**config.mk**
```make
export PLATFORM = asap7
export DESIGN_NAME = mem_access_unit
export DESIGN_NICKNAME = d
export VERILOG_FILES = /design/src/rtl/riscv_mem_pkg.sv /design/src/rtl/mem_access_unit_load_formatter.sv /design/src/rtl/mem_access_unit.sv
export SDC_FILE = /design/constraint.sdc
export NUM_CORES = 1
export LEC_CHECK = 0
export BUFFER_PORTS_ARGS = -buffer_cell BUFx2_ASAP7_75t_R
export CAP_MARGIN = 20
export CORE_ASPECT_RATIO = 1.1
export CORE_MARGIN = 0.75
export CORE_UTILIZATION = 57
export CORNER = TC
export DETAILED_ROUTE_END_ITERATION = 6
export HOLD_SLACK_MARGIN = 8.0
export PLACE_DENSITY = 0.95
export SYNTH_ARGS = -nofsm -noshare
export SYNTH_HDL_FRONTEND = slang
export SYNTH_HIERARCHICAL = 1
export SYNTH_MINIMUM_KEEP_SIZE = 0
export SYNTH_SLANG_ARGS = --single-unit
```
**constraint.sdc**
```tcl
# times in ps, capacitances in fF
create_clock -name clk -period 565 [get_ports clk]
set_input_delay 28.25 -clock clk [delete_from_list [all_inputs] [get_ports clk]]
set_output_delay 28.25 -clock clk [all_outputs]
set_load 10 [all_outputs]
```
**src/rtl/riscv_mem_pkg.sv**
```systemverilog
// Shared types and constants for the MEM-stage data access path:
// FSM states, funct3 size/sign encodings and the size-to-strobe table.
package riscv_mem_pkg;

    typedef enum logic {
        IDLE,
        BUSY
    } mau_state_e;

    localparam logic [2:0] F3_B  = 3'b000;
    localparam logic [2:0] F3_H  = 3'b001;
    localparam logic [2:0] F3_W  = 3'b010;
    localparam logic [2:0] F3_D  = 3'b011;
    localparam logic [2:0] F3_BU = 3'b100;
    localparam logic [2:0] F3_HU = 3'b101;
    localparam logic [2:0] F3_WU = 3'b110;

    // Indexed by funct3[1:0]: byte, half, word, double.
    localparam logic [7:0] SIZE_STRB [4] = '{8'h01, 8'h03, 8'h0f, 8'hff};

    function automatic logic [7:0] size_strb(input logic [1:0] size);
        return SIZE_STRB[size];
    endfunction

    function automatic logic size_aligned(input logic [1:0] size, input logic [2:0] off);
        logic ok;
        case (size)
            2'd0:    ok = 1'b1;
            2'd1:    ok = (off[0] == 1'b0);
            2'd2:    ok = (off[1:0] == 2'b00);
            default: ok = (off == 3'b000);
        endcase
        return ok;
    endfunction

endpackage

```
**src/rtl/mem_access_unit_load_formatter.sv**
```systemverilog
// Extracts the addressed lane from a doubleword read and sign/zero-extends
// it according to the load funct3.
module load_formatter
    import riscv_mem_pkg::*;
(
    input  logic [63:0] rdata,
    input  logic [2:0]  offset,
    input  logic [2:0]  funct3,
    output logic [63:0] data
);

    logic [63:0] shifted;

    always_comb begin
        shifted = rdata >> {offset, 3'b000};
        data    = shifted;
        case (funct3)
            F3_B:    data = {{56{shifted[7]}},  shifted[7:0]};
            F3_H:    data = {{48{shifted[15]}}, shifted[15:0]};
            F3_W:    data = {{32{shifted[31]}}, shifted[31:0]};
            F3_BU:   data = {56'd0, shifted[7:0]};
            F3_HU:   data = {48'd0, shifted[15:0]};
            F3_WU:   data = {32'd0, shifted[31:0]};
            default: data = shifted;
        endcase
    end

endmodule

```
**src/rtl/mem_access_unit.sv**
```systemverilog
// MEM pipeline stage: branch resolution, a two-state data-memory request
// handshake with byte-lane steering, and the registered MEM/WB boundary.
module mem_access_unit
    import riscv_mem_pkg::*;
(
    input  logic        clk,
    input  logic        reset,
    input  logic [63:0] adder_out,
    input  logic        zero,
    input  logic [63:0] alu_result,
    input  logic [63:0] write_data,
    input  logic [4:0]  rd,
    input  logic [2:0]  funct3,
    input  logic        branch,
    input  logic        memread,
    input  logic        memwrite,
    input  logic        memtoreg,
    input  logic        regwrite,
    output logic        dmem_req,
    output logic        dmem_we,
    output logic [63:0] dmem_addr,
    output logic [63:0] dmem_wdata,
    output logic [7:0]  dmem_wstrb,
    input  logic        dmem_ack,
    input  logic [63:0] dmem_rdata,
    output logic        stall,
    output logic        pcsrc,
    output logic [63:0] branch_target,
    output logic        mem_exc,
    output logic [63:0] wb_read_data,
    output logic [63:0] wb_alu_result,
    output logic [4:0]  wb_rd,
    output logic        wb_memtoreg,
    output logic        wb_regwrite
);

    mau_state_e  state_q, state_d;
    logic [63:0] addr_q, addr_d;
    logic        we_q, we_d;
    logic [63:0] wdata_q, wdata_d;
    logic [7:0]  wstrb_q, wstrb_d;
    logic [2:0]  off_q, off_d;
    logic [2:0]  f3_q, f3_d;
    logic [4:0]  rd_q, rd_d;
    logic        memtoreg_q, memtoreg_d;
    logic        regwrite_q, regwrite_d;
    logic [63:0] alu_q, alu_d;
    logic        mem_exc_q, mem_exc_d;
    logic [63:0] wb_read_data_q, wb_read_data_d;
    logic [63:0] wb_alu_result_q, wb_alu_result_d;
    logic [4:0]  wb_rd_q, wb_rd_d;
    logic        wb_memtoreg_q, wb_memtoreg_d;
    logic        wb_regwrite_q, wb_regwrite_d;

    logic        access, f3_ok, acc_legal, acc_illegal;
    logic [1:0]  size;
    logic [2:0]  off;
    logic [63:0] load_data;

    assign pcsrc         = branch & zero;
    assign branch_target = adder_out;

    assign size   = funct3[1:0];
    assign off    = alu_result[2:0];
    assign access = memread | memwrite;

    always_comb begin
        f3_ok = 1'b0;
        if (memread && !memwrite)      f3_ok = (funct3 != 3'b111);
        else if (memwrite && !memread) f3_ok = (funct3[2] == 1'b0);
    end

    assign acc_legal   = access && f3_ok && size_aligned(size, off);
    assign acc_illegal = access && !acc_legal;

    load_formatter u_load_formatter (
        .rdata  (dmem_rdata),
        .offset (off_q),
        .funct3 (f3_q),
        .data   (load_data)
    );

    always_comb begin
        state_d    = state_q;
        addr_d     = addr_q;
        we_d       = we_q;
        wdata_d    = wdata_q;
        wstrb_d    = wstrb_q;
        off_d      = off_q;
        f3_d       = f3_q;
        rd_d       = rd_q;
        memtoreg_d = memtoreg_q;
        regwrite_d = regwrite_q;
        alu_d      = alu_q;
        mem_exc_d  = 1'b0;
        stall      = 1'b0;
        // MEM/WB defaults to a bubble; only completed operations overwrite it.
        wb_read_data_d  = '0;
        wb_alu_result_d = '0;
        wb_rd_d         = '0;
        wb_memtoreg_d   = 1'b0;
        wb_regwrite_d   = 1'b0;

        case (state_q)
            IDLE: begin
                if (acc_legal) begin
                    state_d    = BUSY;
                    stall      = 1'b1;
                    addr_d     = {alu_result[63:3], 3'b000};
                    we_d       = memwrite;
                    wdata_d    = memwrite ? (write_data << {off, 3'b000}) : '0;
                    wstrb_d    = memwrite ? (size_strb(size) << off) : '0;
                    off_d      = off;
                    f3_d       = funct3;
                    rd_d       = rd;
                    memtoreg_d = memtoreg;
                    regwrite_d = regwrite & ~memwrite;
                    alu_d      = alu_result;
                end else if (acc_illegal) begin
                    mem_exc_d = 1'b1;
                end else begin
                    wb_alu_result_d = alu_result;
                    wb_rd_d         = rd;
                    wb_memtoreg_d   = memtoreg;
                    wb_regwrite_d   = regwrite;
                end
            end
            BUSY: begin
                if (dmem_ack) begin
                    state_d         = IDLE;
                    wb_read_data_d  = we_q ? '0 : load_data;
                    wb_alu_result_d = alu_q;
                    wb_rd_d         = rd_q;
                    wb_memtoreg_d   = memtoreg_q;
                    wb_regwrite_d   = regwrite_q;
                end else begin
                    stall = 1'b1;
                end
            end
            default: state_d = IDLE;
        endcase
    end

    always_ff @(posedge clk) begin
        if (reset) begin
            state_q         <= IDLE;
            addr_q          <= '0;
            we_q            <= 1'b0;
            wdata_q         <= '0;
            wstrb_q         <= '0;
            off_q           <= '0;
            f3_q            <= '0;
            rd_q            <= '0;
            memtoreg_q      <= 1'b0;
            regwrite_q      <= 1'b0;
            alu_q           <= '0;
            mem_exc_q       <= 1'b0;
            wb_read_data_q  <= '0;
            wb_alu_result_q <= '0;
            wb_rd_q         <= '0;
            wb_memtoreg_q   <= 1'b0;
            wb_regwrite_q   <= 1'b0;
        end else begin
            state_q         <= state_d;
            addr_q          <= addr_d;
            we_q            <= we_d;
            wdata_q         <= wdata_d;
            wstrb_q         <= wstrb_d;
            off_q           <= off_d;
            f3_q            <= f3_d;
            rd_q            <= rd_d;
            memtoreg_q      <= memtoreg_d;
            regwrite_q      <= regwrite_d;
            alu_q           <= alu_d;
            mem_exc_q       <= mem_exc_d;
            wb_read_data_q  <= wb_read_data_d;
            wb_alu_result_q <= wb_alu_result_d;
            wb_rd_q         <= wb_rd_d;
            wb_memtoreg_q   <= wb_memtoreg_d;
            wb_regwrite_q   <= wb_regwrite_d;
        end
    end

    assign dmem_req      = (state_q == BUSY);
    assign dmem_we       = we_q;
    assign dmem_addr     = addr_q;
    assign dmem_wdata    = wdata_q;
    assign dmem_wstrb    = wstrb_q;
    assign mem_exc       = mem_exc_q;
    assign wb_read_data  = wb_read_data_q;
    assign wb_alu_result = wb_alu_result_q;
    assign wb_rd         = wb_rd_q;
    assign wb_memtoreg   = wb_memtoreg_q;
    assign wb_regwrite   = wb_regwrite_q;

endmodule

```
# After elaboration in Yosys (flattened, before gate mapping)
# Index checks and enable logic that the tools add are counted.
[op_classes]
n_lt_le_gt_ge = 1
n_eq_ne = 8
shift = 3
n_mux = 29
bitwise_logic = 9
reduce_logical = 15
[op_table]
columns = ["op", "n"]
rows = [
  ["$pmux W64 S6", 1],
  ["$mux W64", 4],
  ["$pmux W64 S2", 1],
  ["$shl A64 B6 Y64", 1],
  ["$shr A64 B6 Y64", 1],
  ["$mux W8", 3],
  ["$bmux W8 S2", 1],
  ["$mux W5", 3],
  ["$mux W1", 11],
  ["$pmux W5 S2", 1],
  ["$eq A3 B3 Y1 const B", 3],
  ["$shl A8 B3 Y8", 1],
  ["$logic_not A3 Y1", 2],
  ["$pmux W1 S2", 3],
  ["$logic_and A1 B1 Y1", 5],
  ["$not A1 Y1", 5],
  ["$logic_not A2 Y1", 2],
  ["$reduce_or A4 Y1", 1],
  ["$eq A3 B1 Y1 const B", 1],
  ["$eq A3 B2 Y1 const B", 1],
  ["$ge A3 B3 Y1 const B", 1],
  ["$logic_not A1 Y1", 3],
  ["$ne A3 B3 Y1 const B", 1],
  ["$not A2 Y3", 1],
  ["7 further kinds", 8],
]
[totals]
reg_bits = 348
elab_cells = 82

# Depth between registers and ports, before layout
# Gate-level depths: netlist of the first run.
[logic_depth]
word_depth = 11
mapped_depth = 11
mapped_depth_nobuf = 7

# Modules after synthesis
# The synthesis of the first run kept the hierarchy.
[by_module_without_submodules]
columns = ["module", "instances", "cells_each", "area_each_um2", "seq_area_each_um2"]
rows = [
  ["mem_access_unit", 1, 1683, 201.977, 82.814],
  ["load_formatter", 1, 427, 42.253, 0.000],
]

# Least setup slack after synthesis of the first run
# Ideal clock, no wire load.
[synth_timing]
path_kind = "reg2out"
start = "register state_q (netlist: dmem_req)"
end = "output port stall"
arrival_ps = 291.8
setup_slack_ps = 245.0
path_stages_with_launch = 7
n_path_buf = 2
path_cell_list = "DFFHQNx1 INVx1 AOI21x1 BUFx3 NAND2x2 BUFx2 OAI21x1"
[synth_between]
elab_chain_len = 2
[synth_lines]
columns = ["item", "line_no", "rtl"]
rows = [
  ["start, declared", "mem_access_unit.sv:37", "mau_state_e state_q, state_d;"],
  ["start signal, assigned", "mem_access_unit.sv:164", "state_q <= state_d;"],
  ["$not A1 Y1 (no line)", "-", ""],
  ["$pmux W1 S2 (*)", "mem_access_unit.sv:104", "case (state_q)"],
  ["end, declared", "mem_access_unit.sv:26", "output logic stall,"],
]
# Mark *: on every way between the ends. The rest lies on a longest branch, timed or not.

# Worst setup path after layout of the first run
# Same ends and word-level chain as after synthesis.

==> flow_metrics.tcl, run 1 <==
set metrics [dict create \
    drive_above_1_share_pct 48.9 \
    grt_pass1_wl_um 10600 \
    die_w_um 21.2 \
    h-tree-depth 1 \
    maxCapViolations 0 \
    post-route-util_pct 68.0 \
    fill_cells 1699 \
    grt_max_degree 121 \
    path_class "reg -> out" \
    total_power_mw 1.69 \
    ant_nets 0 \
    fin_crit_sh_pct 81.5 \
    fmaxAchievable_mhz 2170 \
    final_hold_viol_count 0 \
    gp_congestion 0.601 \
    cp.required_ps 537 \
    grt_pass1_vias 20000 \
    syn2layout_area_growth_pct 18.5 \
    drt_iter0_markers 570 \
    ys_seq_area_share_pct 33.9 \
    synth_comb_area_leader "compound AO/OA/AOI/OAI gates" \
    synth_xor_area_share_pct 0.0716 \
    layout_commonest_cell "BUFx2" \
    initial_core_util_pct 57.4 \
    grt_usage_pct 16.6 \
    ir_worst_vdd_mv 3.81 \
    ios 613 \
    yosys.area_share.simple_pct 21.0 \
    die_area_um2 493 \
    avgViaCountPerCell 7.81 \
    rows 80 \
    leakagePower_nw 272 \
    hold_path.class "in -> reg" \
    drv_slew 26 \
    antenna_cells 0 \
    max_slew_margin_pct -9.24 \
    final_cell_mix "BUFx2, INVx1, DFFHQNx1" \
    rsz0062_at_grt "no" \
    coreArea_um2 426 \
    drc_errors 0 \
    crit_path_max_fanout 46 \
    final_design_area_no_fill_um2 289 \
    nNetsFinal 2885 \
    wl_per_cell_um 2.56 \
    netlist_area_um2 244 \
    routed_wl_um 7120 \
    clock_skew_ps 6.82 \
    cts_max_path_buffers 3 \
    cts_tree "done" \
    cts-resized-gates 0 \
    numClockSinks 284 \
    worst_hold_slack_ps 9.82 \
    finalSetupViolations 0 \
    portBuffers 481 \
    synth_compound_area_share_pct 28.3 \
    setup-tns-final_ps 0 \
    clk_pin_slew_worst_paths_ps 18 \
    critPathArrivalTime_ps 432 \
    ys_ff_latch 284 \
    clkLatencyLatePin_ps 86 \
    yosys_warnings 33 \
    failed_checks "slew limit" \
    numCtsBuffers 17 \
    powerDensity_nw_per_um2 5820 \
    period_needed_ps 461 \
    root_buffer "BUFx8" \
    syn_avg_cell_area_um2 0.116 \
    synth_cells 2110 \
    grt_remaining_overflow 0 \
    dpl.hpwl_um 4700 \
    end_kind "primary output" \
    cp-start-kind "flip-flop" \
    synth_cell_types 41 \
    status "finished with violations" \
    die_h_um 23.2 \
    drt_pass1_iterations 4 \
    dpl_cell_area_um2 261 \
    vias 21700 \
    synth_adder_area_share_pct 0 \
    worst_pin_slew_ps 350 \
]
cell type report:
cell class | instances | area [um^2] | area share [%]
Sequential cell | 284 | 82.8 | 28.6
Multi-Input combinational cell | 1166 | 121 | 41.7
Tie cell | 3 | 0.131 | 0.0453
Inverter | 348 | 15.4 | 5.33
Timing Repair Buffer | 792 | 58.5 | 20.2
Tap cell | 160 | 4.67 | 1.61
Clock inverter | 5 | 1.31 | 0.453
Clock buffer | 23 | 5.72 | 1.98
sequential cells by signal, indices dropped and copies added (netlist names):
| name | count |
|---|---|
| memtoreg_q | 1 |
| dmem_wdata | 64 |
| regwrite_q | 1 |
| wb_rd | 5 |
| wb_regwrite | 1 |
| wb_read_data | 64 |
| dmem_we | 1 |
| dmem_req | 1 |
| wb_memtoreg | 1 |
| dmem_wstrb | 8 |
| off_q | 2 |
| rd_q | 5 |
| wb_alu_result | 64 |
| f3_q | 3 |
| alu_q | 62 |
| mem_exc | 1 |
worst max-delay path, stage by stage (launching register included):
cell	delay, ps
DFFHQNx1	67
INVx1	41
AOI21x1	23
BUFx3	57
NAND2x2	80
OAI21x1	24
BUFx2	41
metal layers:
metal  routed length [um]  global-route usage [%]  vias to the layer above  share of wire (%)
M1                      -                       -                     7912                  -
M5                    431                    5.81                       50                6.1
M3                   3550                    35.5                     2318                 50
M4                   1140                    5.53                      472                 16
M2                   1950                    33.0                    11000                 27
M7                      0                       0                        -                  0
M6                     58                    1.29                        2               0.81
cell usage after synthesis, drive strengths merged:
cell type | instances | area (um^2)
OR2 | 4 | 0.350
AND4 | 14 | 1.43
OA21 | 58 | 5.92
OR5 | 1 | 0.117
TIELO | 1 | 0.0437
OAI22 | 18 | 2.62
AO32 | 26 | 3.05
NAND2 | 72 | 6.42
NOR2 | 76 | 6.65
AND2 | 199 | 17.4
INV | 348 | 15.3
AO22 | 10 | 1.31
AO221 | 2 | 0.292
OA211 | 166 | 19.4
OA31 | 2 | 0.437
OAI21 | 19 | 2.22
AND3 | 25 | 2.30
AOI21 | 45 | 5.25
OR4 | 51 | 5.21
XOR2 | 1 | 0.175
AO222 | 1 | 0.175
AOI211 | 19 | 3.32
OR3 | 127 | 11.3
AND5 | 1 | 0.117
DFFHQN | 284 | 82.8
NOR3 | 1 | 0.160
AO211 | 8 | 1.87
AO21 | 149 | 13.0
AOI22 | 71 | 10.4
BUF | 311 | 25.3
stage by stage:
stage               cells  setup slack, ps
floorplan            2112              245
global placement     2462              136
detailed placement   2462              128
CTS                  2778              113
global route         2781             94.9
finish               2781              104
logic make-up (layout without fill, tap and decap cells):
group	Yosys count	after routing
other cells	1	3
buf+inv	659	1168
compound gates	594	594
xor+xnor	1	1
simple gates	571	571
flops	284	284
where the power goes:
part           switching [mW]  internal (mW)
clock network           0.223          0.218
registers              0.0115          0.645
logic                   0.358          0.229
total                   0.593           1.09
repair_timing:
item / CTS / global route
endpoints found under the hold margin: 178 / 3
setup buffers: 0 / 0
setup endpoints to repair: 0 / 0
hold buffers: 288 / 3
path summary, 6_finish.rpt:
kind	start	endpoint	slack [ps]	cells after the start
setup / recovery	dmem_req	stall	104	6
hold / removal	dmem_rdata[14]	wb_read_data[6]	10	5
setup reg to reg	off_q[1]	wb_read_data[16]	117	9
hold reg to reg	dmem_wdata[48]	dmem_wdata[48]	52	1
No activity file was read; power rests on OpenSTA's default activity.
==> inputs of run 2 (changes only) <==
--- a/config.mk
+++ b/config.mk
@@ -5,15 +5,16 @@
 export SDC_FILE = /design/constraint.sdc
 export NUM_CORES = 1
 export LEC_CHECK = 0
+export ABC_AREA = 1
 export BUFFER_PORTS_ARGS = -buffer_cell BUFx2_ASAP7_75t_R
 export CAP_MARGIN = 20
 export CORE_ASPECT_RATIO = 1.1
 export CORE_MARGIN = 0.75
-export CORE_UTILIZATION = 57
+export CORE_UTILIZATION = 54
 export CORNER = TC
 export DETAILED_ROUTE_END_ITERATION = 6
 export HOLD_SLACK_MARGIN = 8.0
-export PLACE_DENSITY = 0.95
+export PLACE_DENSITY = 0.92
 export SYNTH_ARGS = -nofsm -noshare
 export SYNTH_HDL_FRONTEND = slang
 export SYNTH_HIERARCHICAL = 1
==> constraint.sdc (replaced) <==
# times in ps, capacitances in fF
create_clock -name clk -period 440 [get_ports clk]
set_input_delay 22 -clock clk [delete_from_list [all_inputs] [get_ports clk]]
set_output_delay 22 -clock clk [all_outputs]
set_load 10 [all_outputs]
==> run 2 against run 1 <==
Power rose by 24%. Critical path type is now reg -> reg. Largest cell class unchanged. Critical endpoint is now wb_read_data[40]. Flip-flop and latch count is the same. Sequential power increased by 25%. Worst hold slack lost 0.53 ps. Largest power group unchanged. The flow now finishes without violations.
==> flow_metrics.tcl, run 2 <==
set metrics [dict create \
    cts_max_path_buffers 3 \
    drive_above_1_share_pct 36.7 \
    ys_seq_area_share_pct 31.2 \
    multiInputGateArea_um2 143 \
    synthFlopType "DFFHQNx1" \
    fill_cells 1973 \
    synth_adder_area_share_pct 0 \
    clock_skew_ps 7.18 \
    grt_pass1_vias 21900 \
    wl_per_cell_um 2.56 \
    regArea_um2 82.8 \
    setup-tns-final_ps 0 \
    numCtsBuffers 17 \
    die_h_um 24.8 \
    r2r-end "wb_read_data[40]" \
    portBuffers 481 \
    reg2reg_slack_ps 43 \
    max_slew_margin_pct 23.7 \
    ant_nets 0 \
    fmaxAchievable_mhz 2520 \
    dpl_cell_area_um2 285 \
    coreArea_um2 485 \
    reg2reg_depth 10 \
    vias 23200 \
    die_w_um 22.6 \
    critPathArrivalTime_ps 468 \
    synth_cell_types 35 \
    cts-resized-gates 0 \
    layout_commonest_cell "BUFx2" \
    hold_start "write_data[63]" \
    path_class "reg -> reg" \
    grt_pass1_wl_um 11700 \
    avgViaCountPerCell 7.56 \
    min_to "dmem_wdata[63]" \
    crit_path_max_fanout 87 \
    synth_common_cells "NAND2x1, INVx1, AOI21x1, DFFHQNx1, BUFx2" \
    drc_errors 0 \
    final_cell_mix "BUFx2, NAND2x1, INVx1" \
    rsz0062_at_grt "no" \
    worst_pin_slew_ps 244 \
    drt_iter0_markers 633 \
    post-synth-top-count-cell "NAND2x1" \
    rows 85 \
    fin_crit_sh_pct 90.3 \
    r2r_start "off_q[0]" \
    powerDensity_nw_per_um2 6620 \
    grt_remaining_overflow 0 \
    holdBufCountCts 328 \
    final_hold_viol_count 0 \
    clk_pin_slew_worst_paths_ps 17 \
    yosys_warnings 33 \
    initial_core_util_pct 54.8 \
    ys_ff_latch 284 \
    die_area_um2 561 \
    cp-start-kind "flip-flop" \
    synth_compound_area_share_pct 25.3 \
    syn2layout_area_growth_pct 19.1 \
    routed_wl_um 7870 \
    leakagePower_nw 291 \
    nNetsFinal 3162 \
    async_reset_ff_share_pct 0 \
    drt_pass1_iterations 6 \
    end_kind "flip-flop" \
    synthTopCellsByArea "DFFHQNx1, NAND2x1, AOI21x1, BUFx2, INVx1" \
    root_buffer "BUFx8" \
    clkLatencyLatePin_ps 86 \
    synth_comb_area_leader "simple AND/OR/NAND/NOR gates" \
    cp.required_ps 511 \
    finalSetupViolations 0 \
    final_design_area_no_fill_um2 316 \
    status "complete, no violations" \
    netlist_area_um2 266 \
    maxCapViolations 0 \
    ios 613 \
    numClockSinks 284 \
    grt_max_degree 88 \
    h-tree-depth 1 \
    post-cts-setup-buffers 0 \
    syn_avg_cell_area_um2 0.113 \
    gp_congestion 0.610 \
    antenna_cells 0 \
    synth_top_area_cell "DFFHQNx1" \
    ir_worst_vdd_mv 5.47 \
    min_delay_path_depth 7 \
    yosys.area_share.simple_pct 28.5 \
    synth_cells 2342 \
    hold_path.class "in -> reg" \
    cts_tree "done" \
    synth_top_area_share_pct 31.2 \
    dpl.hpwl_um 5090 \
    synth_xor_area_share_pct 0.126 \
    period_needed_ps 397 \
    grt_usage_pct 16.3 \
    drv_slew 0 \
]
run 2: worst max path at each step:
stage,start,cells after the start,end
after CTS,f3_q[1],7,wb_read_data[39]
after detailed placement,f3_q[1],7,wb_read_data[33]
after floorplan,off_q[0],12,wb_read_data[49]
after global routing,off_q[0],10,wb_read_data[52]
final,off_q[0],10,wb_read_data[40]
after global placement,f3_q[1],7,wb_read_data[33]
run 2: routing by layer:
metal / up-vias / wire, um / share of wire, % / track usage, %
M1: 8449 / - / - / -
M2: 11900 / 2160 / 27 / 32.3
M3: 2315 / 4010 / 51 / 35.4
M4: 475 / 1220 / 15 / 5.60
M5: 44 / 463 / 5.9 / 5.38
M6: 0 / 15 / 0.19 / 0.424
M7: - / 0 / 0 / 0
run 2: cell families (layout without fill, tap and decap cells):
| logic type | after synthesis | after routing |
|---|---|---|
| simple gates | 818 | 818 |
| flops | 284 | 284 |
| buf+inv | 642 | 1197 |
| compound gates | 595 | 595 |
| xor+xnor | 2 | 2 |
| other cells | 1 | 3 |
run 2: cell type report:
type                            instances  share of cell area (%)
Timing Repair Buffer                  845                    20.3
Tap cell                              170                    1.57
Sequential cell                       284                    26.2
Tie cell                                3                  0.0415
Clock inverter                          5                   0.147
Inverter                              323                    4.56
Clock buffer                           24                    2.00
Multi-Input combinational cell       1415                    45.3
run 2: critical path, stage by stage, from the launching register on:
cell	delay, ps
DFFHQNx1	57
INVx3	16
BUFx10	41
NAND2x1	25
AOI21x1	24
OAI21x1	19
AOI21x1	26
NOR2x1	17
BUFx6f	45
NAND3x1	38
AND4x1	36
run 2: where the power goes:
group          leakage (nW)  internal [mW]  switching [mW]
registers              62.8          0.809          0.0138
logic                   218          0.234           0.444
clock network          10.4          0.308           0.285
total                   291           1.35           0.743
run 2: through the flow:
stage | power, mW | hold slack [ps] | cells | utilization, % | worst slack (ps)
6_report | 2.09 | 9.29 | 3069 | 65.3 | 42.9
5_1_grt | 2.13 | 8.55 | 3069 | 65.3 | 40.0
3_3_place_gp | 1.45 | 44.2 | 2711 | 58.9 | 69.3
2_1_floorplan | 1.40 | 29.3 | 2344 | - | 126
4_1_cts | 2.07 | 8.10 | 3068 | 65.2 | 64.2
3_5_place_dp | 1.45 | 44.2 | 2711 | 58.9 | 60.1
==> inputs of run 3 (changes only) <==
--- a/config.mk
+++ b/config.mk
@@ -14,9 +14,8 @@
 export CORNER = TC
 export DETAILED_ROUTE_END_ITERATION = 6
 export HOLD_SLACK_MARGIN = 8.0
+export MAX_ROUTING_LAYER = M5
 export PLACE_DENSITY = 0.92
 export SYNTH_ARGS = -nofsm -noshare
 export SYNTH_HDL_FRONTEND = slang
-export SYNTH_HIERARCHICAL = 1
-export SYNTH_MINIMUM_KEEP_SIZE = 0
 export SYNTH_SLANG_ARGS = --single-unit
==> constraint.sdc (replaced) <==
# times in ps, capacitances in fF
create_clock -name clk -period 440 [get_ports clk]
set_input_delay 66 -clock clk [delete_from_list [all_inputs] [get_ports clk]]
set_output_delay 66 -clock clk [all_outputs]
set_load 10 [all_outputs]
==> run 3 against run 2 <==
Count of clock-buffer cells in the layout is 1 higher. Non-clock buffer count is 262 lower. Via count is 13% lower. Critical path type is now reg -> out. Critical endpoint is now stall. Largest cell class unchanged.
==> flow_metrics.tcl, run 3 <==
set metrics [dict create \
    end_kind "primary output" \
    min_to "alu_q[55]" \
    finalSetupViolations 0 \
    m2_length_um 2040 \
    fmaxAchievable_mhz 2580 \
    maxCapViolations 0 \
    post-place-ws_ps 50.7 \
    cts_max_path_buffers 3 \
    period_needed_ps 388 \
    dr_wl_m4_um 991 \
    ys_ff_latch 284 \
    min_delay_path_depth 2 \
    setup-tns-final_ps 0 \
    async_reset_ff_share_pct 0 \
    ios 613 \
    vias 20100 \
    h-tree-depth 1 \
    synth_common_cells "NAND2x1, INVx1, DFFHQNx1, AOI21x1, BUFx2" \
    drv_slew 0 \
    die_w_um 22.3 \
    rsz0062_at_grt "no" \
    synth_cell_types 30 \
    grt_pass1_wl_um 10200 \
    avgViaCountPerCell 7.26 \
    cts-resized-gates 0 \
    routed_wl_um 6720 \
    total_power_mw 1.92 \
    grt_pass1_vias 19100 \
    synth_top_area_cell "DFFHQNx1" \
    ir_worst_vdd_mv 4.20 \
    netlist_area_um2 258 \
    critPathArrivalTime_ps 322 \
    coreArea_um2 472 \
    numCtsBuffers 17 \
    grt_remaining_overflow 0 \
    powerDensity_nw_per_um2 6650 \
    clock_skew_ps 7.77 \
    ant_nets 0 \
    slowest_stage "DFFHQNx2" \
    crit_path_max_fanout 12 \
    final_cell_mix "BUFx2, NAND2x1, INVx1" \
    fin_ws_ps 52.0 \
    rows 84 \
    cts_tree "done" \
    die_h_um 24.4 \
    reg2reg_slack_ps 58 \
    max_slew_margin_pct 34.6 \
    clkLatencyLatePin_ps 86 \
    antenna_cells 0 \
    slowest_delay_ps 85 \
    hold_path.class "in -> reg" \
    path_class "reg -> out" \
    drt_pass1_iterations 4 \
    worst_pin_slew_ps 209 \
    portBuffers 481 \
    worstPathCellList "INVx1, NOR3x1, AO21x1, BUFx2" \
    ys_seq_area_share_pct 32.1 \
    crit_family "flip-flops" \
    reg2reg_depth 5 \
    nNetsFinal 2866 \
    clk_pin_slew_worst_paths_ps 17 \
    drc_errors 0 \
    r2r-end "dmem_wdata[16]" \
    cp_num_buf_inv 2 \
    cp-start-kind "flip-flop" \
    cp.required_ps 374 \
    grt_usage_pct 18.9 \
    dpl.hpwl_um 4990 \
    fin_crit_sh_pct 88.2 \
    synth_top_area_share_pct 32.1 \
    r2r_start "dmem_req" \
    initial_core_util_pct 54.7 \
    synthTopCellsByArea "DFFHQNx1, NAND2x1, AOI21x1, BUFx2, INVx1" \
    final_hold_viol_count 0 \
    grt_max_degree 76 \
    drive_above_1_share_pct 33.0 \
    drt_iter0_markers 357 \
    status "complete, no violations" \
    gp_congestion 0.655 \
    die_area_um2 546 \
    syn2layout_area_growth_pct 11.7 \
    numClockSinks 284 \
    leakagePower_nw 259 \
    m3_length_um 3320 \
    synth_cells 2282 \
    syn_avg_cell_area_um2 0.113 \
    synthFlopType "DFFHQNx1" \
    fill_cells 2200 \
    root_buffer "BUFx8" \
    post-synth-top-count-cell "NAND2x1" \
    wl_per_cell_um 2.42 \
    layout_commonest_cell "BUFx2" \
    hold_start "reset" \
    yosys_warnings 1 \
]
## run 3: per-layer routing
layer / GRT usage, % / share of wire, %
M7: - / 0
M6: - / 0
M5: 4.57 / 5.5
M4: 4.68 / 15
M3: 30.6 / 49
M2: 30.6 / 30
## run 3: how the worst max path moves through the flow
| stage | slack [ps] | start | end | depth (start not counted) |
|---|---|---|---|---|
| final | 52 | dmem_req | stall | 4 |
| after global routing | 41 | dmem_req | stall | 4 |
| after CTS | 48 | dmem_req | stall | 4 |
| after detailed placement | 51 | alu_result[1] | dmem_wstrb[6] | 8 |
| after global placement | 55 | alu_result[1] | dmem_wstrb[6] | 8 |
| after floorplan | 71 | funct3[1] | stall | 8 |
## run 3: kinds of logic (layout without fill, tap and decap cells)
group,count (synthesis),in the layout,synth area share (%)
AOI/OAI and AO/OA,608,608,26.7
buffers and inverters,637,956,15.6
DFF,284,284,32.1
other,1,3,0.0170
and+or+nand+nor,752,752,25.6
## run 3: worst reg2reg max path: stages (launching register included)
cell and delay (ps):
DFFHQNx2 85, BUFx3 69, NAND2x2 59, BUFx6f 56
NAND2x1 74, AOI21x1 17
## run 3: layout make-up
cell class                      instances  area [um^2]  share of cell area (%)
Multi-Input combinational cell       1360          135                    46.8
Sequential cell                       284         82.9                    28.8
Timing Repair Buffer                  583         43.9                    15.2
Inverter                              344         15.2                    5.27
Clock buffer                           25         5.82                    2.02
Tap cell                              168         4.90                    1.70
Clock inverter                          4        0.437                   0.152
Tie cell                                3        0.131                  0.0455
## run 3: power by group
| group | switching, mW | internal (mW) | total (mW) | leakage (nW) |
|---|---|---|---|---|
| combinational | 0.376 | 0.173 | 0.549 | 187 |
| clock | 0.272 | 0.276 | 0.548 | 9.36 |
| sequential | 0.0112 | 0.807 | 0.818 | 62.8 |
## run 3: stage by stage
step / hold WS (ps) / instances / util (%) / instance area, um^2
5_1_grt: 8.18 / 2771 / 61.1 / 288
3_5_place_dp: 68.6 / 2675 / 58.7 / 277
2_1_floorplan: 66.2 / 2284 / - / 258
6_report: 11.6 / 2771 / 61.1 / 288
3_3_place_gp: 68.0 / 2675 / 58.7 / 277
4_1_cts: 8.08 / 2770 / 61.1 / 288
## run 3: repair_timing
item,4_1_cts,5_1_grt
endpoints found under the setup margin,0,0
setup buffers,0,0
hold buffers,66,1
endpoints found under the hold margin,66,1
